`src/rtl/enum_typedefs_pkg.sv`:
```
// Shared typedefs for the FP arithmetic blocks (multiplier and divider).
// Latency: n/a (types and constants only).
// Backpressure: n/a.
package enum_typedefs_pkg;

    // Rounding-mode encoding shared by every FP unit behind the dispatcher.
    // Codes 6 and 7 are not named and fall back to round-to-nearest-even.
    typedef enum logic [2:0] {
        IEEE_near = 3'd0,
        IEEE_zero = 3'd1,
        IEEE_pinf = 3'd2,
        IEEE_ninf = 3'd3,
        near_up   = 3'd4,
        away      = 3'd5
    } round_t;

    // Sequencer states of the shift-add multiplier.
    typedef enum logic [1:0] {
        IDLE = 2'd0,
        MUL  = 2'd1,
        RND  = 2'd2,
        DONE = 2'd3
    } state_t;

    // Bit positions inside the 8-bit status word (bit 6 is reserved, always 0).
    localparam int ST_ZERO    = 0;
    localparam int ST_INF     = 1;
    localparam int ST_NAN     = 2;
    localparam int ST_TINY    = 3;
    localparam int ST_HUGE    = 4;
    localparam int ST_INEXACT = 5;
    localparam int ST_DIVZ    = 7;

endpackage

```
`src/rtl/fp_mul_seq_if.sv`:
```
// Operand/result bundle of the sequential FP multiplier.
// Latency: n/a (wiring only).
// Backpressure: in_valid/in_ready on the request side, out_valid/out_ready on the result side.
interface fp_mul_seq_if #(
    parameter int sig_width = 23,
    parameter int ex_width  = 8
);
    localparam int W = sig_width + ex_width + 1;

    logic [W-1:0] a;
    logic [W-1:0] b;
    logic [2:0]   round;
    logic         in_valid;
    logic         in_ready;
    logic [W-1:0] z;
    logic [7:0]   status;
    logic         out_valid;
    logic         out_ready;

    // Requester side: issues operands, consumes results.
    modport master (
        output a, b, round, in_valid, out_ready,
        input  in_ready, z, status, out_valid
    );

    // Multiplier side.
    modport slave (
        input  a, b, round, in_valid, out_ready,
        output in_ready, z, status, out_valid
    );

endinterface

```
`src/rtl/fp_mul_round.sv`:
```
// Rounds a normalised significand using guard/round/sticky and the rounding mode.
// Latency: combinational.
// Backpressure: none (pure function of its inputs).
module fp_mul_round
    import enum_typedefs_pkg::*;
#(
    parameter int sig_width = 23
) (
    input  logic [sig_width:0] mant_in,
    input  logic               g,
    input  logic               r,
    input  logic               s,
    input  logic               sign,
    input  round_t             round,
    output logic [sig_width:0] mant_out,
    output logic               carry,
    output logic               inexact
);

    logic inc;

    // Decide whether to bump the significand by one ulp, then add it in.
    always_comb begin
        inexact = g | r | s;
        inc     = 1'b0;
        case (round)
            IEEE_zero: inc = 1'b0;
            IEEE_pinf: inc = inexact & ~sign;
            IEEE_ninf: inc = inexact & sign;
            near_up:   inc = g;
            away:      inc = inexact;
            default:   inc = g & (r | s | mant_in[0]);
        endcase
        {carry, mant_out} = {1'b0, mant_in} + {{(sig_width + 1){1'b0}}, inc};
    end

endmodule

```
`src/rtl/fp_mul_seq.sv`:
```
// Sequential FP multiplier z = a*b, radix-2 shift-add significand product.
// Latency: fixed sig_width+2 cycles from accept to out_valid; initiation interval sig_width+4.
// Backpressure: accepts only in IDLE; result held in DONE until out_ready.
module fp_mul_seq
    import enum_typedefs_pkg::*;
#(
    parameter int sig_width = 23,
    parameter int ex_width  = 8
) (
    input  logic         clk,
    input  logic         resetn,
    fp_mul_seq_if.slave  bus
);

    localparam int W  = sig_width + ex_width + 1;
    localparam int M  = sig_width + 1;
    localparam int EW = ex_width + 2;
    localparam int CW = $clog2(M + 1);
    localparam logic [EW-1:0] BIAS  = EW'(2 ** (ex_width - 1) - 1);
    localparam logic [EW-1:0] E_MAX = EW'(2 ** ex_width - 1);

    state_t         state_q, state_d;
    logic           load_op, mul_step, rnd_en;

    logic [W-1:0]   a_q, b_q;
    round_t         rnd_q;
    logic [M-1:0]   mcand_q, mplr_q;
    logic [2*M-1:0] acc_q;
    logic [CW-1:0]  cnt_q;
    logic [W-1:0]   z_q;
    logic [7:0]     status_q;

    logic [M:0]     add_sum;

    // Operand fields of the latched request.
    logic                sa, sb, sign;
    logic [ex_width-1:0] ea, eb;
    logic [sig_width-1:0] fa, fb;
    logic a_zero, b_zero, a_inf, b_inf, a_nan, b_nan, is_nan;

    // Normalisation / rounding intermediates.
    logic           norm;
    logic [M-1:0]   mant_n, mant_r;
    logic           g_b, r_b, s_b;
    logic           carry, inexact;
    logic [EW-1:0]  e_pre, e_fin;
    logic           ovf, unf, ovf_to_inf;
    logic           unused_mant_msb;

    logic [W-1:0]   z_d;
    logic [7:0]     status_d;

    // State register; an async reset drops any operation in flight.
    always_ff @(posedge clk or negedge resetn) begin
        if (!resetn) state_q <= IDLE;
        else         state_q <= state_d;
    end

    // Next-state decode and handshake outputs.
    always_comb begin
        state_d       = state_q;
        load_op       = 1'b0;
        mul_step      = 1'b0;
        rnd_en        = 1'b0;
        bus.in_ready  = 1'b0;
        bus.out_valid = 1'b0;
        case (state_q)
            IDLE: begin
                bus.in_ready = 1'b1;
                if (bus.in_valid) begin
                    load_op = 1'b1;
                    state_d = MUL;
                end
            end
            MUL: begin
                mul_step = 1'b1;
                if (cnt_q == CW'(sig_width)) state_d = RND;
            end
            RND: begin
                rnd_en  = 1'b1;
                state_d = DONE;
            end
            DONE: begin
                bus.out_valid = 1'b1;
                if (bus.out_ready) state_d = IDLE;
            end
            default: state_d = IDLE;
        endcase
    end

    // Add the multiplicand into the upper half when the multiplier LSB is set.
    assign add_sum = {1'b0, acc_q[2*M-1:M]} + {1'b0, (mplr_q[0] ? mcand_q : {M{1'b0}})};

    // Operand capture, shift-add iteration and result registration.
    always_ff @(posedge clk or negedge resetn) begin
        if (!resetn) begin
            a_q      <= '0;
            b_q      <= '0;
            rnd_q    <= IEEE_near;
            mcand_q  <= '0;
            mplr_q   <= '0;
            acc_q    <= '0;
            cnt_q    <= '0;
            z_q      <= '0;
            status_q <= '0;
        end else begin
            if (load_op) begin
                a_q     <= bus.a;
                b_q     <= bus.b;
                rnd_q   <= round_t'(bus.round);
                // Exponent field 0 flushes the hidden bit: denormals become zero.
                mcand_q <= {|bus.a[W-2:sig_width], bus.a[sig_width-1:0]};
                mplr_q  <= {|bus.b[W-2:sig_width], bus.b[sig_width-1:0]};
                acc_q   <= '0;
                cnt_q   <= '0;
            end else if (mul_step) begin
                acc_q  <= {add_sum, acc_q[M-1:1]};
                mplr_q <= mplr_q >> 1;
                cnt_q  <= cnt_q + 1'b1;
            end
            if (rnd_en) begin
                z_q      <= z_d;
                status_q <= status_d;
            end
        end
    end

    assign bus.z      = z_q;
    assign bus.status = status_q;

    assign sa = a_q[W-1];
    assign sb = b_q[W-1];
    assign ea = a_q[W-2:sig_width];
    assign eb = b_q[W-2:sig_width];
    assign fa = a_q[sig_width-1:0];
    assign fb = b_q[sig_width-1:0];
    assign sign = sa ^ sb;

    assign a_zero = (ea == '0);
    assign b_zero = (eb == '0);
    assign a_nan  = (&ea) & (|fa);
    assign b_nan  = (&eb) & (|fb);
    assign a_inf  = (&ea) & ~(|fa);
    assign b_inf  = (&eb) & ~(|fb);
    assign is_nan = a_nan | b_nan | (a_inf & b_zero) | (a_zero & b_inf);

    // Product lies in [1,4): pick the window below the leading one.
    assign norm   = acc_q[2*M-1];
    assign mant_n = norm ? acc_q[2*M-1:M] : acc_q[2*M-2:M-1];
    assign g_b    = norm ? acc_q[M-1] : acc_q[M-2];
    assign r_b    = norm ? acc_q[M-2] : acc_q[M-3];
    assign s_b    = norm ? (|acc_q[M-3:0]) : (|acc_q[M-4:0]);

    fp_mul_round #(
        .sig_width (sig_width)
    ) u_round (
        .mant_in  (mant_n),
        .g        (g_b),
        .r        (r_b),
        .s        (s_b),
        .sign     (sign),
        .round    (rnd_q),
        .mant_out (mant_r),
        .carry    (carry),
        .inexact  (inexact)
    );

    // On a rounding carry the significand wraps to 1.000..., so the stored
    // fraction is already zero; only the exponent needs the extra increment.
    assign unused_mant_msb = mant_r[M-1];

    assign e_pre = {2'b00, ea} + {2'b00, eb} - BIAS + EW'(norm);
    assign e_fin = e_pre + EW'(carry);
    assign ovf   = ~e_fin[EW-1] & (e_fin >= E_MAX);
    assign unf   = e_fin[EW-1] | (e_fin == '0);

    // Overflow saturates to infinity unless the mode rounds toward zero for this sign.
    always_comb begin
        case (rnd_q)
            IEEE_zero: ovf_to_inf = 1'b0;
            IEEE_pinf: ovf_to_inf = ~sign;
            IEEE_ninf: ovf_to_inf = sign;
            default:   ovf_to_inf = 1'b1;
        endcase
    end

    // Exception priority: NaN, infinity, zero, overflow, underflow, normal.
    always_comb begin
        z_d      = '0;
        status_d = '0;
        if (is_nan) begin
            z_d              = {1'b0, {ex_width{1'b1}}, 1'b1, {(sig_width - 1){1'b0}}};
            status_d[ST_NAN] = 1'b1;
        end else if (a_inf | b_inf) begin
            z_d              = {sign, {ex_width{1'b1}}, {sig_width{1'b0}}};
            status_d[ST_INF] = 1'b1;
        end else if (a_zero | b_zero) begin
            z_d               = {sign, {(W - 1){1'b0}}};
            status_d[ST_ZERO] = 1'b1;
        end else if (ovf) begin
            status_d[ST_HUGE]    = 1'b1;
            status_d[ST_INEXACT] = 1'b1;
            if (ovf_to_inf) begin
                z_d              = {sign, {ex_width{1'b1}}, {sig_width{1'b0}}};
                status_d[ST_INF] = 1'b1;
            end else begin
                z_d = {sign, {(ex_width - 1){1'b1}}, 1'b0, {sig_width{1'b1}}};
            end
        end else if (unf) begin
            z_d                  = {sign, {(W - 1){1'b0}}};
            status_d[ST_TINY]    = 1'b1;
            status_d[ST_INEXACT] = 1'b1;
            status_d[ST_ZERO]    = 1'b1;
        end else begin
            z_d                  = {sign, e_fin[ex_width-1:0], mant_r[sig_width-1:0]};
            status_d[ST_INEXACT] = inexact;
        end
        status_d[ST_DIVZ] = 1'b0;
    end

endmodule

```
`src/flat_wrapper.sv`:
```
// flat-port wrapper written by rule: the top's interface ports become plain ports
module fp_mul_seq_flat import enum_typedefs_pkg::*;
#(
    parameter int sig_width = 23,
    parameter int ex_width  = 8
)
  (clk, resetn, bus_a, bus_b, bus_round, bus_in_valid, bus_out_ready, bus_in_ready, bus_z, bus_status, bus_out_valid);
  fp_mul_seq_if #(.sig_width(sig_width), .ex_width(ex_width)) bus_i ();
  input  logic clk;
  input  logic resetn;
  input wire logic [$bits(bus_i.a)-1:0] bus_a;
  input wire logic [$bits(bus_i.b)-1:0] bus_b;
  input wire logic [$bits(bus_i.round)-1:0] bus_round;
  input wire logic [$bits(bus_i.in_valid)-1:0] bus_in_valid;
  input wire logic [$bits(bus_i.out_ready)-1:0] bus_out_ready;
  output wire logic [$bits(bus_i.in_ready)-1:0] bus_in_ready;
  output wire logic [$bits(bus_i.z)-1:0] bus_z;
  output wire logic [$bits(bus_i.status)-1:0] bus_status;
  output wire logic [$bits(bus_i.out_valid)-1:0] bus_out_valid;
  assign bus_i.a = bus_a;
  assign bus_i.b = bus_b;
  assign bus_i.round = bus_round;
  assign bus_i.in_valid = bus_in_valid;
  assign bus_i.out_ready = bus_out_ready;
  assign bus_in_ready = bus_i.in_ready;
  assign bus_z = bus_i.z;
  assign bus_status = bus_i.status;
  assign bus_out_valid = bus_i.out_valid;
  fp_mul_seq #(.sig_width(sig_width), .ex_width(ex_width)) u_core (.clk(clk), .resetn(resetn), .bus(bus_i));
endmodule
```
`config.mk`:
```
export PLATFORM = asap7
export DESIGN_NAME = fp_mul_seq_flat
export DESIGN_NICKNAME = d
export VERILOG_FILES = /design/src/rtl/enum_typedefs_pkg.sv /design/src/rtl/fp_mul_seq_if.sv /design/src/rtl/fp_mul_round.sv /design/src/rtl/fp_mul_seq.sv /design/src/flat_wrapper.sv
export SDC_FILE = /design/constraint.sdc
export NUM_CORES = 1
export LEC_CHECK = 0
export BUFFER_PORTS_ARGS = -buffer_cell BUFx2_ASAP7_75t_R
export CAP_MARGIN = 20
export CORE_ASPECT_RATIO = 0.8
export CORE_MARGIN = 1
export CORE_UTILIZATION = 60
export CORNER = BC
export CTS_CLUSTER_SIZE = 30
export DETAILED_ROUTE_END_ITERATION = 6
export PLACE_DENSITY = 0.85
export SETUP_SLACK_MARGIN = 15.0
export SLEW_MARGIN = 0
export SYNTH_ARGS = -nofsm -noshare
export SYNTH_HDL_FRONTEND = slang
export SYNTH_SLANG_ARGS = --single-unit
```
`constraint.sdc`:
```
# times in ps, capacitances in fF
create_clock -name clk -period 585 [get_ports clk]
set_input_delay 117 -clock clk [delete_from_list [all_inputs] [get_ports clk]]
set_output_delay 117 -clock clk [all_outputs]
set_load 1 [all_outputs]
```
`asap7_excerpts/config.mk`:
```
# From asap7/config.mk (excerpt)
# The design's config.mk overrides what is set with ?=.
export DONT_USE_CELLS          = *x1p*_ASAP7* *xp*_ASAP7*
export DONT_USE_CELLS          += SDF* ICG*
export MIN_ROUTING_LAYER       ?= M2
export MIN_CLK_ROUTING_LAYER   ?= M4
export MAX_ROUTING_LAYER       ?= M7
```
`asap7_excerpts/tech.lef`:
```
# From asap7/lef/asap7_tech_1x_201209.lef (excerpt)
LAYER M1
  TYPE ROUTING ;
  DIRECTION VERTICAL ;
  PITCH 0.036 ;
  WIDTH 0.018 ;
END M1
LAYER M2
  TYPE ROUTING ;
  DIRECTION HORIZONTAL ;
  WIDTH 0.018 ;
  PITCH 0.045 0.036 ;
END M2
LAYER M3
  TYPE ROUTING ;
  DIRECTION VERTICAL ;
  PITCH 0.036 ;
  WIDTH 0.018 ;
END M3
LAYER M4
  TYPE ROUTING ;
  DIRECTION HORIZONTAL ;
  PITCH 0.048 ;
  WIDTH 0.024 ;
END M4
LAYER M5
  TYPE ROUTING ;
  DIRECTION VERTICAL ;
  PITCH 0.048 ;
  WIDTH 0.024 ;
END M5
LAYER M6
  TYPE ROUTING ;
  DIRECTION HORIZONTAL ;
  PITCH 0.064 ;
  WIDTH 0.032 ;
END M6
LAYER M7
  TYPE ROUTING ;
  DIRECTION VERTICAL ;
  PITCH 0.064 ;
  WIDTH 0.032 ;
  TYPE ROUTING ;
  DIRECTION VERTICAL ;
END M7
# From asap7/lef/asap7sc7p5t_28_R_1x_220121a.lef (excerpt)
SITE asap7sc7p5t
  CLASS CORE ;
  SIZE 0.054 BY 0.270 ;
END asap7sc7p5t
```
`asap7_excerpts/setRC.tcl`:
```
# From asap7/setRC.tcl (excerpt)
# kohm/um and fF/um, for estimates until the routed wires are extracted.
set_layer_rc -layer M2 -resistance 4.62311E-02 -capacitance 1.84542E-01
set_layer_rc -layer M3 -resistance 3.63251E-02 -capacitance 1.53955E-01
set_layer_rc -layer M4 -resistance 2.03083E-02 -capacitance 1.89434E-01
set_layer_rc -layer M5 -resistance 1.93005E-02 -capacitance 1.71593E-01
set_layer_rc -layer M6 -resistance 1.18619E-02 -capacitance 1.76146E-01
set_layer_rc -layer M7 -resistance 1.25311E-02 -capacitance 1.47030E-01
set_wire_rc -signal -resistance 3.23151E-02 -capacitance 1.73323E-01
set_wire_rc -clock -resistance 5.13971E-02 -capacitance 1.44549E-01
```
`asap7_excerpts/cells.lib`:
```
/* Parts of the Liberty data used for synthesis and timing (excerpt, values as in the source). It
   holds, for a selection of cell families, the type with the most instances after synthesis of run
   1. It also covers part of the worst setup path after layout of run 1. Delay tables are given for
   some arcs of that path. Of an arc's conditions, only those that set its delay on the path are
   kept. Further tables are examples, with their first few index points only. All files have the
   units and conditions of the first. Everything else is left out. */
/* asap7/lib/NLDM/asap7sc7p5t_AO_RVT_FF_nldm_211120.lib.gz */
library (asap7sc7p5t_AO_RVT_FF_nldm_211120) {
  delay_model : table_lookup;
  capacitive_load_unit (1,ff);
  leakage_power_unit : "1pW";
  time_unit : "1ps";
  voltage_unit : "1V";
  input_threshold_pct_fall : 50;
  input_threshold_pct_rise : 50;
  nom_temperature : 0;
  nom_voltage : 0.77;
  output_threshold_pct_fall : 50;
  output_threshold_pct_rise : 50;
  slew_lower_threshold_pct_fall : 10;
  slew_lower_threshold_pct_rise : 10;
  slew_upper_threshold_pct_fall : 90;
  slew_upper_threshold_pct_rise : 90;
  operating_conditions (PVT_0P77V_0C) {
    process : 1;
    temperature : 0;
    voltage : 0.77;
  }
  cell (AO21x1_ASAP7_75t_R) {
    area : 0.08748;
    leakage_power () {
      value : 82.0151;
    }
    pin (Y) {
      direction : output;
      function : "(A1 * A2) + (B)";
    }
    pin (A1) {
      direction : input;
      capacitance : 0.620008;
    }
    pin (A2) {
      direction : input;
      capacitance : 0.634173;
    }
    pin (B) {
      direction : input;
      capacitance : 0.634463;
    }
  }
}
/* asap7/lib/NLDM/asap7sc7p5t_INVBUF_RVT_FF_nldm_220122.lib.gz */
library (asap7sc7p5t_INVBUF_RVT_FF_nldm_211120) {
  cell (BUFx2_ASAP7_75t_R) {
    area : 0.0729;
    leakage_power () {
      value : 86.9786;
    }
    pin (Y) {
      direction : output;
      function : "A";
    }
    pin (A) {
      direction : input;
      capacitance : 0.577042;
    }
  }
  cell (INVx1_ASAP7_75t_R) {
    area : 0.04374;
    leakage_power () {
      value : 32.6162;
    }
    pin (Y) {
      direction : output;
      function : "!A";
    }
    pin (A) {
      direction : input;
      capacitance : 0.683716;
    }
  }
}
/* asap7/lib/NLDM/asap7sc7p5t_SIMPLE_RVT_FF_nldm_211120.lib.gz */
library (asap7sc7p5t_SIMPLE_RVT_FF_nldm_250407) {
  lu_table_template (delay_template_7x7) {
    variable_1 : input_net_transition;
    variable_2 : total_output_net_capacitance;
  }
  cell (FAx1_ASAP7_75t_R) {
    area : 0.20412;
    pin (CON) {
      direction : output;
      function : "(!A * !B) + (!A * !CI) + (!B * !CI)";
      timing () {
        related_pin : "CI";
        timing_sense : negative_unate;
        timing_type : combinational;
        when : "(A * !B)";
        cell_fall (delay_template_7x7) {
          index_1 ("5, 10, 20, 40, 80, 160, 320");
          index_2 ("0.72, 1.44, 2.88, 5.76, 11.52, 23.04, 46.08");
          values ( \
            "10.9892, 14.0294, 19.9788, 31.7355, 55.1373, 101.879, 195.346", \
            "12.4386, 15.5025, 21.48, 33.2613, 56.6808, 103.44, 196.913", \
            "15.3452, 18.5059, 24.4997, 36.3204, 59.7828, 106.553, 200.036", \
            "19.2568, 23.4233, 30.4684, 42.4802, 65.9482, 112.765, 206.252", \
            "24.2047, 29.6151, 38.8998, 53.9053, 78.3794, 125.249, 218.742", \
            "30.1801, 37.2975, 49.3791, 69.267, 100.411, 150.234, 243.798", \
            "37.2115, 46.3424, 62.2412, 88.3059, 129.615, 193.806, 293.949" \
          );
        }
      }
    }
    pin (SN) {
      direction : output;
      function : "(A * B * !CI) + (A * !B * CI) + (!A * B * CI) + (!A * !B * !CI)";
    }
    pin (A) {
      direction : input;
      capacitance : 2.04328;
    }
    pin (B) {
      direction : input;
      capacitance : 2.24198;
    }
    pin (CI) {
      direction : input;
      capacitance : 1.65129;
    }
  }
  cell (NOR2x1_ASAP7_75t_R) {
    area : 0.08748;
    cell_leakage_power : 45.8729;
    leakage_power () {
      value : 45.8729;
    }
    pin (Y) {
      direction : output;
      function : "(!A * !B)";
    }
    pin (A) {
      direction : input;
      capacitance : 1.08944;
    }
    pin (B) {
      direction : input;
      capacitance : 1.10419;
    }
  }
}
/* asap7/lib/NLDM/asap7sc7p5t_SEQ_RVT_FF_nldm_220123.lib */
library (asap7sc7p5t_SEQ_RVT_FF_nldm_220123) {
  lu_table_template (delay_template_7x7) {
    variable_1 : input_net_transition;
    variable_2 : total_output_net_capacitance;
  }
  power_lut_template (passive_power_template_7x1) {
    variable_1 : input_transition_time;
  }
  cell (DFFASRHQNx1_ASAP7_75t_R) {
    area : 0.37908;
    leakage_power () {
      value : 190.671;
    }
    pin (QN) {
      direction : output;
      function : "IQN";
      timing () {
        related_pin : "CLK";
        timing_sense : non_unate;
        timing_type : rising_edge;
        cell_rise (delay_template_7x7) {
          index_1 ("5, 10, 20, 40, 80, 160, 320");
          index_2 ("0.72, 1.44, 2.88, 5.76, 11.52, 23.04, 46.08");
          values ( \
            "36.9439, 40.4758, 46.3054, 55.9834, 72.4464, 103.23, 163.707", \
            "38.459, 42.001, 47.8334, 57.5094, 74.0094, 104.727, 165.441", \
            "41.1668, 44.7092, 50.5411, 60.2201, 76.7139, 107.432, 168.159", \
            "45.1073, 48.6359, 54.4694, 64.1477, 80.6348, 111.372, 172.001", \
            "50.24, 53.786, 59.6159, 69.2883, 85.7843, 116.456, 177.253", \
            "56.9003, 60.432, 66.263, 75.9417, 92.3965, 123.158, 183.723", \
            "64.9872, 68.507, 74.3301, 83.9773, 100.474, 131.281, 191.669" \
          );
        }
      }
    }
    pin (CLK) {
      direction : input;
      capacitance : 0.503152;
      internal_power () {
        when : "(!D * !RESETN * !SETN * !QN)";
        rise_power (passive_power_template_7x1) {
          index_1 ("5, 10, 20");
          values ( \
            "0.3345, 0.32966, 0.324972" \
          );
        }
      }
    }
    pin (D) {
      direction : input;
      capacitance : 0.623429;
    }
    pin (RESETN) {
      direction : input;
      capacitance : 0.802909;
    }
    pin (SETN) {
      direction : input;
      capacitance : 1.16446;
    }
    ff (IQN,IQNN) {
      clear : "!SETN";
      clocked_on : "CLK";
      next_state : "!D";
      preset : "!RESETN";
    }
  }
}
```
* Word-level counts from Yosys, hierarchy flattened
Index checks and enable logic that the tools add are counted.
Operators by class: add/subtract/negate cells 7, order comparisons 1, equality and inequality tests 12, mux-type cells 45, bitwise logic cells 25, reductions and logical operators 14
Operators with widths (count):
- $mux W31 | 4
- $mux W24 | 5
- $mux W48 | 2
- $reduce_or A23 Y1 | 2
- $mux W32 | 1
- $add A24 B1 Y25 | 1
- $add A24 B24 Y25 | 1
- $reduce_or A22 Y1 | 1
- $mux W1 | 21
- $reduce_or A21 Y1 | 1
- $add A10 B1 Y10 | 2
- $logic_not A8 Y1 | 2
- $reduce_and A8 Y1 | 2
- $reduce_or A8 Y1 | 2
- $and A1 B1 Y1 | 10
- $ge A10 B8 Y1 const B | 1
- $logic_not A10 Y1 | 1
- $mux W5 | 2
- $or A1 B1 Y1 | 10
- $sub A10 B7 Y10 const B | 1
- $add A8 B8 Y9 | 1
- $mux W3 | 3
- $mux W2 | 4
- $pmux W2 S4 | 1
- other kinds (16) | 23
Word-level totals: register bits after elaboration 208, input port bits 71

* Depth between registers and ports, before layout
Gate-level depths: netlist of run 1.
depth in word-level cells 15, mapped depth 23, gate-level depth less buffers 19

* By module
From an unflattened synthesis of run 1, not the netlist that was laid out.
Second synthesis, totals: cell total of the unflattened synthesis 1210, area total of the unflattened synthesis 171.519 um^2
Modules (own cells, without submodules):
- fp_mul_seq | times used 1, cells each 1134, area each 162.013 um^2
- fp_mul_round | times used 1, cells each 76, area each 9.506 um^2

* Worst setup path before layout of run 1
No wires, ideal clock.
path kind register -> register, start point reg u_core.mplr_q[0], end point reg u_core.acc_q[47], library setup time 5.9 ps, arrival 551.4 ps, slack 27.7 ps, stages on the path, launching flop included 24, cells stage by stage DFFASRHQNx1 -> BUFx2 -> BUFx2 -> BUFx2 -> BUFx2 -> OR3x1 -> INVx1 -> FAx1 -> INVx1 -> FAx1 -> FAx1 -> INVx1 -> OA21x2 -> OA21x2 -> AO21x1 -> AO211x2 -> OA31x2 -> AOI211x1 -> OR4x1 -> OA211x2 -> OA211x2 -> OA22x2 -> OR3x1 -> OA211x2
On the way: cells in the longest elaborated chain, start to end 4
RTL lines:
- start: declaration | line fp_mul_seq.sv:27 | logic [M-1:0] mcand_q, mplr_q;
- start signal: assignment | line fp_mul_seq.sv:113 | mplr_q <= {|bus.b[W-2:sig_width], bus.b[sig_width-1:0]};
- start signal: assignment | line fp_mul_seq.sv:118 | mplr_q <= mplr_q >> 1;
- $mux W24 | line fp_mul_seq.sv:92 | assign add_sum = {1'b0, acc_q[2*M-1:M]} + {1'b0, (mplr_q[0] ? mcand_q : {M{1'b0}})};
- $add A24 B24 Y25 | line fp_mul_seq.sv:92
- $mux W48 | line fp_mul_seq.sv:116 | end else if (mul_step) begin
- $mux W48 | line fp_mul_seq.sv:107 | if (load_op) begin
- end signal: assignment | line fp_mul_seq.sv:117 | acc_q <= {add_sum, acc_q[M-1:1]};
- end: declaration | line fp_mul_seq.sv:28 | logic [2*M-1:0] acc_q;
No other way between the ends. The select of a mux whose other input is x is not followed. A chain may end at the register's enable or synchronous reset.

* Worst setup path in the final report of run 1
start point reg u_core.a_q[23], end point reg u_core.z_q[8] (netlist: u_core.bus.z[8])
On the way: cells in the longest elaborated chain, start to end 11, elaborated cells between the ends (all ways) 25, those cells by class 4 x add/sub; 1 x order compare; 5 x mux; 12 x bitwise; 3 x reduce/logical
RTL lines:
- start: declaration | line fp_mul_seq.sv:25 | logic [W-1:0] a_q, b_q;
- start signal: assignment | line fp_mul_seq.sv:108 | a_q <= bus.a;
- parallel branches: the longest is 10 deep, another holds $sub A10 B7 Y10
- $mux W32 * | line fp_mul_seq.sv:191 | if (is_nan) begin
- end signal: assignment | line fp_mul_seq.sv:122 | z_q <= z_d;
- end: declaration | line fp_mul_seq.sv:30 | logic [W-1:0] z_q;
Every way passes the cells marked *.

* Use of the excerpt's cells after synthesis of run 1
Cells by type:
- DFFASRHQNx1 | count 185, area of all instances 70.130 um^2
- AO21x1 | count 155, area of all instances 13.559 um^2
- INVx1 | count 118, area of all instances 5.161 um^2
- NOR2x1 | count 100, area of all instances 8.748 um^2
- BUFx2 | count 82, area of all instances 5.978 um^2
- FAx1 | count 11, area of all instances 2.245 um^2
- types not in the excerpt (41) | count 561, area of all instances 63.204 um^2
- total | count 1212, area of all instances 169.026 um^2

* Slew, load and delay along the final worst setup path of run 1
Loads are pin plus wire capacitance. Wire resistance can move a delay away from a plain table lookup.
Launch: path kind register -> register, clock arrival at the launching flip-flop 65.6 ps
Arc by arc:
- DFFASRHQNx1 | pins CLK -> QN, transitions rise -> rise, wire delay to the input 0.0 ps, input slew 16.6 ps, output load 5.18 fF, cell delay 57.1 ps
- NOR2x1 | pins A -> Y, transitions rise -> fall, wire delay to the input 0.5 ps, input slew 42.0 ps, output load 1.82 fF, cell delay 18.4 ps
- FAx1 | pins CI -> CON, transitions fall -> rise, wire delay to the input 0.1 ps, input slew 20.6 ps, output load 1.70 fF, cell delay 23.4 ps
- FAx1 | pins CI -> CON, transitions rise -> fall, wire delay to the input 0.1 ps, input slew 35.5 ps, output load 0.76 fF, cell delay 18.6 ps
- INVx1 | pins A -> Y, transitions fall -> rise, wire delay to the input 0.0 ps, input slew 25.1 ps, output load 1.71 fF, cell delay 13.4 ps
- FAx1 | pins CI -> CON, transitions rise -> fall, wire delay to the input 0.1 ps, input slew 16.6 ps, output load 0.84 fF, cell delay 14.9 ps
- INVx1 | pins A -> Y, transitions fall -> rise, wire delay to the input 0.1 ps, input slew 25.5 ps, output load 1.85 fF, cell delay 13.9 ps
- FAx1 | pins CI -> SN, transitions rise -> fall, wire delay to the input 0.2 ps, input slew 17.7 ps, output load 4.75 fF, cell delay 79.6 ps
- NAND3x1 | pins C -> Y, transitions fall -> rise, wire delay to the input 0.5 ps, input slew 96.7 ps, output load 2.12 fF, cell delay 38.6 ps
- OR3x1 | pins C -> Y, transitions rise -> rise, wire delay to the input 0.1 ps, input slew 39.5 ps, output load 3.53 fF, cell delay 25.5 ps
- NOR2x1 | pins B -> Y, transitions rise -> fall, wire delay to the input 0.1 ps, input slew 24.9 ps, output load 3.58 fF, cell delay 18.4 ps
- OR3x1 | pins A -> Y, transitions fall -> fall, wire delay to the input 0.1 ps, input slew 39.3 ps, output load 2.22 fF, cell delay 31.3 ps
- AOI211x1 | pins C -> Y, transitions fall -> rise, wire delay to the input 0.2 ps, input slew 17.0 ps, output load 2.27 fF, cell delay 17.9 ps
- AND5x2 | pins A -> Y, transitions rise -> rise, wire delay to the input 0.3 ps, input slew 27.6 ps, output load 0.88 fF, cell delay 26.5 ps
- OA21x2 | pins A1 -> Y, transitions rise -> rise, wire delay to the input 0.1 ps, input slew 10.7 ps, output load 8.04 fF, cell delay 27.3 ps
- AND3x1 | pins A -> Y, transitions rise -> rise, wire delay to the input 0.7 ps, input slew 28.8 ps, output load 11.51 fF, cell delay 50.3 ps
- AO221x2 | pins C -> Y, transitions rise -> rise, wire delay to the input 2.9 ps, input slew 76.1 ps, output load 0.72 fF, cell delay 29.6 ps
End of the path: arrival 576.3 ps, data required time 635.1 ps, slack 58.8 ps

==> out/metrics.yaml, run 1 <==
outcome:
  status: "finished, violations left"
  violations: "slew limit"
global_routing:
  use_m4_pct: 3.35
  top_usage_layer: "M2"
  grt_max_degree: 105
  grtUsagem2_pct: 29.8
  grt_pass1_wl_um: 5450
  grt_pass1_vias: 10861
  track_usage_pct: 11.8
  m3_usage_pct: 22.9
  overflow: 0
drt:
  drc: 0
  ant_nets: 0
  drtPass1Iterations: 6
  wl_m4_um: 461
  totalWireLength_um: 3420
  vias: 12201
  wl_m2_um: 1260
  wl_m3_um: 1650
  avgViaCountPerCell: 7.75
  first_iter_violations: 413
  wire_per_inst_um: 2.17
worst_setup_path:
  cpMostUsedCell: "FAx1"
  critical-path-top-delay-family: "simple AND/OR/NAND/NOR gates"
  r2r_start: "u_core.a_q[23]"
  startpoint_type: "flop"
  reg2regPathDepth: 16
  cpMaxStageDelayCell: "FAx1"
  cp_num_buf_inv: 2
  crit_start: "u_core.a_q[23]"
  arrival_ps: 576
  crit_fanout: 17
  crit_cells: 16
  rrSetupSlack_ps: 59
  timing.rr.end: "u_core.bus.z[8]"
  slowest_delay_ps: 80
  required_ps: 635
  worstSetupEndpointType: "flop"
  crit_type: "reg -> reg"
  crit_end: "u_core.bus.z[8]"
  cp_cell_sequence: "NOR2x1 -> FAx1 -> FAx1 -> INVx1 -> FAx1 -> INVx1 -> FAx1 -> NAND3x1 -> OR3x1 -> NOR2x1 -> OR3x1 -> AOI211x1 -> AND5x2 -> OA21x2 -> AND3x1 -> AO221x2"
cts:
  clock_latency_ps: 67
  cts.clk_slew.worst_paths_ps: 17
  ctsHoldBuffers: 0
  cts_setup_buffers: 0
  clockRootBuffer: "BUFx4"
  cts_inserted_buffers: 17
  cts_resized: 0
  cts_tree: "done"
  clockBufferDepth: 2
  cts_sinks: 185
  cts_htree_levels: 4
floorplan:
  die_h_um: 17.0
  fp.dieW_um: 20.8
  start_util_pct: 60.7
  dieArea_um2: 353
  rows: 55
  core-area_um2: 278
  pin_count: 113
timing:
  worst_pin_slew_ps: 354
  setup_tns_ps: 0
  clock-skew-final_ps: 6.08
  period_needed_ps: 526
  max_slew_margin_pct: -10.7
  fmax_ghz: 1.90
  final-hold-violation-count: 0
  fin_crit_sh_pct: 89.9
  setup_viol: 0
  timing.hold.ws_ps: 36.1
  rsz0062_at_grt: "no"
  drv_slew: 59
logic_synthesis:
  yosysTopAreaCell: "DFFASRHQNx1"
  syn_area_per_cell_um2: 0.139
  ys.flop_type: "DFFASRHQNx1"
  synth_commonest_cells: "DFFASRHQNx1, AO21x1, INVx1"
  synth.area.top_cells: "DFFASRHQNx1, AO21x1, NOR2x1, XNOR2x2, OAI21x1"
  synthArstFlopShare_pct: 100
  synth.most_common_cell: "DFFASRHQNx1"
  syn_inst: 1212
  ys_ff_latch: 185
  synth_warnings: 1
  netlist_area_um2: 169
  ys_types: 47
  seq_area_frac_synth_pct: 41.5
  synth_top_area_share_pct: 41.5
place:
  place_congestion: 0.575
  dp_hpwl_um: 2540
  portBuffers: 110
power:
  vdd_drop_max_v: 0.00553
  power.leakage_nw: 94.5
  powerDensity_mw_per_mm2: 17600
  power_mw: 3.33
job:
  cap_violations: 0
cells_and_area:
  post-route-util_pct: 68.2
  multiInputGateArea_um2: 87.3
  nNetsFinal: 1533
  seqCellArea_um2: 70.1
  diodes: 0
  n_fill_cell: 1392
  drive_gt1_share_pct: 25.9
  syn_to_final_growth_pct: 12.2
worst_hold_path:
  hold_path_class: "reg -> reg"
where the power goes:
group | switching (mW) | internal, mW | leakage (nW)
Sequential | 0.285 | 0.800 | 21.1
Clock | 0.207 | 0.201 | 4.83
Combinational | 0.890 | 0.951 | 68.5
routing by layer:
metal | vias to the layer above | part of all wire, %
M2 | 6673 | 37
M4 | 76 | 13
M6 | 0 | 0
M3 | 975 | 48
M7 | - | 0
M5 | 0 | 1.6
M1 | 4477 | -
worst register-to-register path, delay by kind of cell, from the launching register on:
family,cells,stage delay [ps]
AOI/OAI and AO/OA,3,78
adders and majority gates,4,137
buffers and inverters,2,27
DFF,1,57
and+or+nand+nor,7,211
layout by cell type, fill, tap and decap left out, drive strengths merged:
| master | instances |
|---|---|
| AOI22 | 3 |
| AND5 | 11 |
| OR2 | 35 |
| OAI21 | 59 |
| OA31 | 2 |
| OR5 | 7 |
| AO32 | 32 |
| AO31 | 1 |
| AND3 | 30 |
| OA33 | 2 |
| TIEHI | 185 |
| AO222 | 1 |
| FA | 11 |
| AO22 | 8 |
| MAJ | 6 |
| XOR2 | 9 |
| AOI221 | 1 |
| AND2 | 66 |
| OA21 | 27 |
| OA22 | 4 |
| DFFASRHQN | 185 |
| NOR2 | 101 |
| AOI21 | 22 |
| TIELO | 2 |
| OR4 | 15 |
| AO211 | 4 |
| AO21 | 155 |
| AND4 | 20 |
| XNOR2 | 45 |
| CKINVDC | 6 |
| AO221 | 21 |
| OA222 | 1 |
| NAND2 | 24 |
| OR3 | 71 |
| INV | 125 |
| BUF | 140 |
| AOI211 | 5 |
| NAND3 | 3 |
| OAI22 | 4 |
| OA211 | 15 |
cell families after synthesis:
logic type | Yosys count | synth area share, %
xor+xnor | 54 | 5.12
fa+ha+maj | 17 | 1.79
simple gates | 383 | 20.8
other cells | 2 | 0.0518
compound gates | 367 | 23.8
flops | 185 | 41.5
buf+inv | 204 | 6.90
final cells by class:
cell class	instances	share of cell area [%]
clock buffer	19	1.99
timing repair buffer	121	4.81
tap	110	1.69
inverter	118	2.72
sequential	185	37.0
multi-input combinational	821	46.0
clock inverter	13	1.45
tie	187	4.31
stage by stage:
stage / area [µm²] / std cells / setup slack [ps]
2_1_floorplan: 177 / 1397 / 27.7
3_3_place_gp: 183 / 1542 / 84.3
6_report: 190 / 1574 / 58.8
5_1_grt: 190 / 1574 / 42.4
4_1_cts: 190 / 1574 / 62.9
3_5_place_dp: 183 / 1542 / 68.8
registers in the layout, summed over array words and instances, names as in the netlist:
register / count
u_core.b_q: 32
u_core.mplr_q: 24
u_core.bus.z: 32
u_core.bus.status: 6
u_core.state_q: 2
u_core.cnt_q: 5
u_core.acc_q: 48
u_core.a_q: 32
u_core.mcand_q: 1
u_core.rnd_q: 3
worst min path at each step:
stage	start	to	slack, ps	cells after the start
2_1_floorplan	u_core.acc_q[18]	u_core.acc_q[17]	38	1
3_3_place_gp	u_core.acc_q[13]	u_core.acc_q[12]	39	1
3_5_place_dp	u_core.acc_q[20]	u_core.acc_q[19]	40	1
4_1_cts	u_core.acc_q[14]	u_core.acc_q[13]	37	1
5_1_grt	u_core.acc_q[12]	u_core.acc_q[11]	38	1
6_report	u_core.acc_q[20]	u_core.acc_q[19]	36	1
No activity file was read; power rests on OpenSTA's default activity.
==> run 2, diff against run 1 <==
--- a/config.mk
+++ b/config.mk
@@ -11,11 +11,15 @@
 export CORE_MARGIN = 1
 export CORE_UTILIZATION = 60
 export CORNER = BC
+export CTS_BUF_LIST = BUFx8_ASAP7_75t_R
 export CTS_CLUSTER_SIZE = 30
 export DETAILED_ROUTE_END_ITERATION = 6
+export GPL_ROUTABILITY_DRIVEN = 0
 export PLACE_DENSITY = 0.85
 export SETUP_SLACK_MARGIN = 15.0
 export SLEW_MARGIN = 0
 export SYNTH_ARGS = -nofsm -noshare
 export SYNTH_HDL_FRONTEND = slang
+export SYNTH_HIERARCHICAL = 1
+export SYNTH_MINIMUM_KEEP_SIZE = 0
 export SYNTH_SLANG_ARGS = --single-unit
==> run 2 against run 1 <==
Net effect:
- largest cell class unchanged
- first-iteration DRC count increased by 19%
- utilization increased by 0.057 points
- critical path depth increased by 2
- power increased by 6.3%
- highest routed layer unchanged
- combinational power increased by 14%
- global-route usage decreased by 0.50 points
- clock-buffer cell count increased by 1
- register-to-register slack got worse by 14 ps
- die area increased by 1.2%
- flip-flop and latch count unchanged
- the flow now finishes without violations
==> out/metrics.yaml, run 2 <==
cells_and_area:
  multiInputGateArea_um2: 89.4
  largest_register: "u_core/acc_q"
  largest_reg_flops: 48
  post-route-util_pct: 68.2
  nNetsFinal: 1520
  seqCellArea_um2: 70.1
  n_fill_cell: 1385
  final_cell_mix: "DFFASRHQNx1, TIEHIx1, AO21x1"
  diodes: 0
  syn_to_final_growth_pct: 11.5
  drive_gt1_share_pct: 26.4
worst_hold_path:
  hold_path_class: "reg -> reg"
global_routing:
  grt_pass1_wl_um: 5340
  grt_max_degree: 143
  overflow: 0
  grt_pass1_vias: 10714
  track_usage_pct: 11.3
timing:
  fmax_ghz: 1.85
  setup_tns_ps: 0
  max_slew_margin_pct: 25.3
  rsz0062_at_grt: "no"
  fin_crit_sh_pct: 92.3
  period_needed_ps: 540
  clock-skew-final_ps: 9.34
  timing.hold.ws_ps: 32.8
  final-hold-violation-count: 0
  setup_viol: 0
  worst_pin_slew_ps: 239
  drv_slew: 0
cts:
  cts_sinks: 185
  cts_tree: "done"
  clockRootBuffer: "BUFx8"
  cts_inserted_buffers: 17
  cts_setup_buffers: 0
  ctsHoldBuffers: 0
  cts.clk_slew.worst_paths_ps: 18
  clock_latency_ps: 55
  cts_htree_levels: 4
  clockBufferDepth: 2
  cts_resized: 0
power:
  power_frac_clock_pct: 10.3
  pwr-share-comb_pct: 58.9
  power.leakage_nw: 96.0
  p_switching_mw: 1.49
  power.internal_mw: 2.06
  powerDensity_mw_per_mm2: 18600
  vdd_drop_max_v: 0.00562
  swShare_pct: 42.0
  power_mw: 3.55
  sequentialPowerShare_pct: 30.7
drt:
  ant_nets: 0
  drtPass1Iterations: 4
  vias: 12350
  first_iter_violations: 491
  totalWireLength_um: 3370
  avgViaCountPerCell: 7.89
  drc: 0
  wire_per_inst_um: 2.15
logic_synthesis:
  syn_area_per_cell_um2: 0.142
  synth_warnings: 34
  syn_inst: 1208
  netlist_area_um2: 171
floorplan:
  core-area_um2: 280
  start_util_pct: 61.2
  rows: 55
  pin_count: 113
  dieArea_um2: 357
  fp.dieW_um: 20.9
  die_h_um: 17.1
worst_setup_path:
  arrival_ps: 576
  required_ps: 621
  crit_type: "reg -> reg"
  startpoint_type: "flop"
  worstSetupEndpointType: "flop"
  crit_fanout: 36
job:
  cap_violations: 0
place:
  portBuffers: 110
  dp_hpwl_um: 2430
outcome:
  status: "finished, final reports clean"
-- run 2: worst paths after layout --
kind / endpoint / startpoint / slack, ps / cells past startpoint
max: u_core/bus.z[9] / u_core/acc_q[47] / 45 / 18
min in group asynchronous: u_core/mplr_q[4] / resetn / 71 / 1
min reg2reg: u_core/acc_q[12] / u_core/acc_q[13] / 33 / 1
max in group asynchronous: u_core/bus.status[0] / resetn / 357 / 2
max reg2reg: u_core/bus.z[9] / u_core/acc_q[47] / 45 / 18
min: u_core/acc_q[12] / u_core/acc_q[13] / 33 / 1
-- run 2: metrics by stage --
step / cells / cell area (µm²) / setup WS, ps
3_3_place_gp: 1534 / 185 / 42.4
3_5_place_dp: 1534 / 185 / 36.4
5_1_grt: 1566 / 191 / 32.0
4_1_cts: 1565 / 190 / 31.9
6_report: 1566 / 191 / 45.3
2_1_floorplan: 1393 / 179 / 67.8
-- run 2: metal layers --
metal	global-route usage (%)	vias to the layer above	wire length (µm)
M2	28.9	6839	1210
M3	21.4	1006	1620
M4	3.25	77	472
M1	-	4428	-
M6	0	0	0
M7	0	-	0
M5	2.25	0	72
-- run 2: final cells by class --
cell class                      instances  share of cell area, %
Clock buffer                           20                   1.83
Clock inverter                         11                   1.21
Inverter                              108                   2.47
Multi-Input combinational cell        824                   46.8
Sequential cell                       185                   36.7
Tap cell                              110                   1.68
Tie cell                              187                   4.28
Timing Repair Buffer                  121                   4.93
-- run 2: power by group through the flow --
stage / registers, mW / clock network (mW) / logic (mW)
2_1_floorplan: 0.980 / 0 / 1.98
3_3_place_gp: 1.09 / 0 / 2.04
3_5_place_dp: 1.10 / 0 / 2.07
4_1_cts: 1.09 / 0.367 / 2.08
5_1_grt: 1.10 / 0.381 / 2.17
6_report: 1.09 / 0.367 / 2.09
-- run 2: worst max-delay path, cell delays in order, from the launching register on --
cell and delay [ps]:
DFFASRHQNx1 53, BUFx6f 26, NAND2x1 19, OA21x2 24, AND4x1 22, AND5x1 31, AND5x1 36, AND5x1 31
INVx1 11, FAx1 19, INVx1 17, FAx1 24, AO32x1 27, AO22x2 24, XNOR2x2 27, NOR3x1 13
AO221x1 36, NOR3x2 33, AO221x1 29
==> run 3, diff against run 2 <==
--- a/config.mk
+++ b/config.mk
@@ -15,6 +15,7 @@
 export CTS_CLUSTER_SIZE = 30
 export DETAILED_ROUTE_END_ITERATION = 6
 export GPL_ROUTABILITY_DRIVEN = 0
+export GPL_TIMING_DRIVEN = 0
 export PLACE_DENSITY = 0.85
 export SETUP_SLACK_MARGIN = 15.0
 export SLEW_MARGIN = 0
==> constraint.sdc (replaced) <==
# times in ps, capacitances in fF
create_clock -name clk -period 585 [get_ports clk]
set_input_delay 29.25 -clock clk [delete_from_list [all_inputs] [get_ports clk]]
set_output_delay 29.25 -clock clk [all_outputs]
set_load 1 [all_outputs]
==> run 3 against run 2 <==
Net effect:
- global-route usage rose by 1.1 points
- utilization rose by 4.4 points
- final cell count rose by 10%
- highest routed layer unchanged
- clock power fell by 1%
- worst hold slack got worse by 30 ps
- combinational power rose by 8%
- worst setup slack got worse by 12 ps
- non-clock buffer count rose by 156
==> out/metrics.yaml, run 3 (same netlist as run 2, synthesis figures left out) <==
cts:
  cts_tree: "done"
  cts_inserted_buffers: 17
  cts.clk_slew.worst_paths_ps: 18
  cts_htree_levels: 4
  clock_latency_ps: 52
  clockRootBuffer: "BUFx8"
  clockBufferDepth: 2
  cts_sinks: 185
timing:
  setup_ws_ps: 33.0
  worst_pin_slew_ps: 151
  timing.hold.ws_ps: 2.39
  setup_viol: 0
  period_needed_ps: 552
  clock-skew-final_ps: 5.66
  drv_slew: 0
  fin_crit_sh_pct: 94.4
  setup_tns_ps: 0
  fmax_ghz: 1.81
  final-hold-violation-count: 0
  max_slew_margin_pct: 52.7
  rsz0062_at_grt: "no"
power:
  powerDensity_mw_per_mm2: 17800
  pwr-share-comb_pct: 62.3
  swShare_pct: 41.9
  sequentialPowerShare_pct: 27.7
  vdd_drop_max_v: 0.00579
  power_frac_clock_pct: 10.0
  p_switching_mw: 1.52
  power.internal_mw: 2.10
  power.leakage_nw: 105
worst_setup_path:
  timing.rr.end: "u_core/bus.z[14]"
  rrSetupSlack_ps: 33
  cpMaxStageDelayCell: "DFFASRHQNx1"
  required_ps: 619
  arrival_ps: 586
  startpoint_type: "flop"
  crit_cells: 21
  crit_type: "reg -> reg"
  crit_start: "u_core/acc_q[47]"
  crit_fanout: 10
  r2r_start: "u_core/acc_q[47]"
  slowest_delay_ps: 50
  worstSetupEndpointType: "flop"
  cp_num_buf_inv: 6
  reg2regPathDepth: 21
  cp_cell_sequence: "BUFx4f -> BUFx4f -> NAND2x1 -> OA21x2 -> AND4x1 -> AND5x1 -> AND5x1 -> AND5x1 -> INVx1 -> FAx1 -> INVx1 -> FAx1 -> AO32x1 -> AO22x2 -> XNOR2x2 -> NOR3x1 -> AO32x1 -> BUFx6f -> AND3x2 -> BUFx3 -> AO221x1"
  critical-path-top-delay-family: "simple AND/OR/NAND/NOR gates"
  cpMostUsedCell: "AND5x1"
global_routing:
  grt_pass1_wl_um: 5780
  track_usage_pct: 12.4
  grt_pass1_vias: 11439
  grt_max_degree: 72
  overflow: 0
outcome:
  status: "finished, final reports clean"
cells_and_area:
  layout_commonest_cell: "BUFx2"
  nNetsFinal: 1676
  final_cell_mix: "BUFx2, DFFASRHQNx1, TIEHIx1"
  diodes: 0
  post-route-util_pct: 72.6
  largest_reg_flops: 48
  drive_gt1_share_pct: 33.4
  largest_register: "u_core/acc_q"
  syn_to_final_growth_pct: 18.7
  n_fill_cell: 1360
drt:
  drc: 0
  avgViaCountPerCell: 7.55
  wire_per_inst_um: 2.11
  ant_nets: 0
  drtPass1Iterations: 4
  totalWireLength_um: 3640
  vias: 13010
  first_iter_violations: 379
floorplan:
  pin_count: 113
  dieArea_um2: 357
  fp.dieW_um: 20.9
  start_util_pct: 61.2
  rows: 55
  core-area_um2: 280
  die_h_um: 17.1
worst_hold_path:
  hp-start: "bus_b[26]"
  hold_path_class: "in -> reg"
  hold_depth: 3
  whs_endpoint: "u_core/b_q[26]"
place:
  dp_hpwl_um: 2720
  dp_slack_ps: 13.5
  portBuffers: 110
job:
  cap_violations: 0
-- run 3: final cells by class --
class                      count  area [µm²]  share of cell area (%)
clock buffer                  18        3.15                    1.55
multi-input combinational    824        89.1                    43.9
inverter                     108        4.72                    2.32
sequential                   185        70.1                    34.5
timing repair buffer         188        14.3                    7.02
tie                          187        8.18                    4.02
clock inverter                14        3.19                    1.57
buffer                        89        7.26                    3.57
tap                          110        3.21                    1.58
-- run 3: timing repair --
item	4_1_cts	5_1_grt
hold buffers	68	6
hold endpoints to repair	102	8
setup buffers	1	1
pin swaps	1	1
endpoints found under the setup margin	21	22
resized for setup	0	4
-- run 3: stage by stage --
stage	std cells	instance area [µm²]	total power [mW]
3_5_place_dp	1615	191	3.23
2_1_floorplan	1393	179	2.96
4_1_cts	1716	203	3.60
5_1_grt	1723	203	3.73
3_3_place_gp	1613	191	3.20
6_report	1723	203	3.62
-- run 3: worst max path at each step --
stage / to / slack (ps)
after CTS: u_core/bus.z[14] / 17
after floorplan: u_core/bus.z[22] / 68
after global routing: u_core/bus.z[17] / 18
after detailed placement: u_core/bus.z[8] / 13
final: u_core/bus.z[14] / 33
after global placement: u_core/bus.z[8] / 16
-- run 3: metal layers --
metal / global-route usage (%) / wire [µm]
M4: 3.00 / 570
M7: 0 / 0
M3: 24.4 / 1770
M6: 0 / 0
M5: 2.28 / 79
M2: 31.3 / 1220
-- run 3: worst min-delay path, stage by stage --
cell    delay [ps]
BUFx2           10
BUFx2           13
AO21x1          14
-- run 3: power by group through the flow --
stage	combinational, mW	clock [mW]	sequential, mW
after floorplan	1.98	0	0.980
after global placement	2.19	0	1.01
after detailed placement	2.21	0	1.01
after CTS	2.24	0.363	1.00
after global routing	2.34	0.375	1.02
final	2.26	0.363	1.00
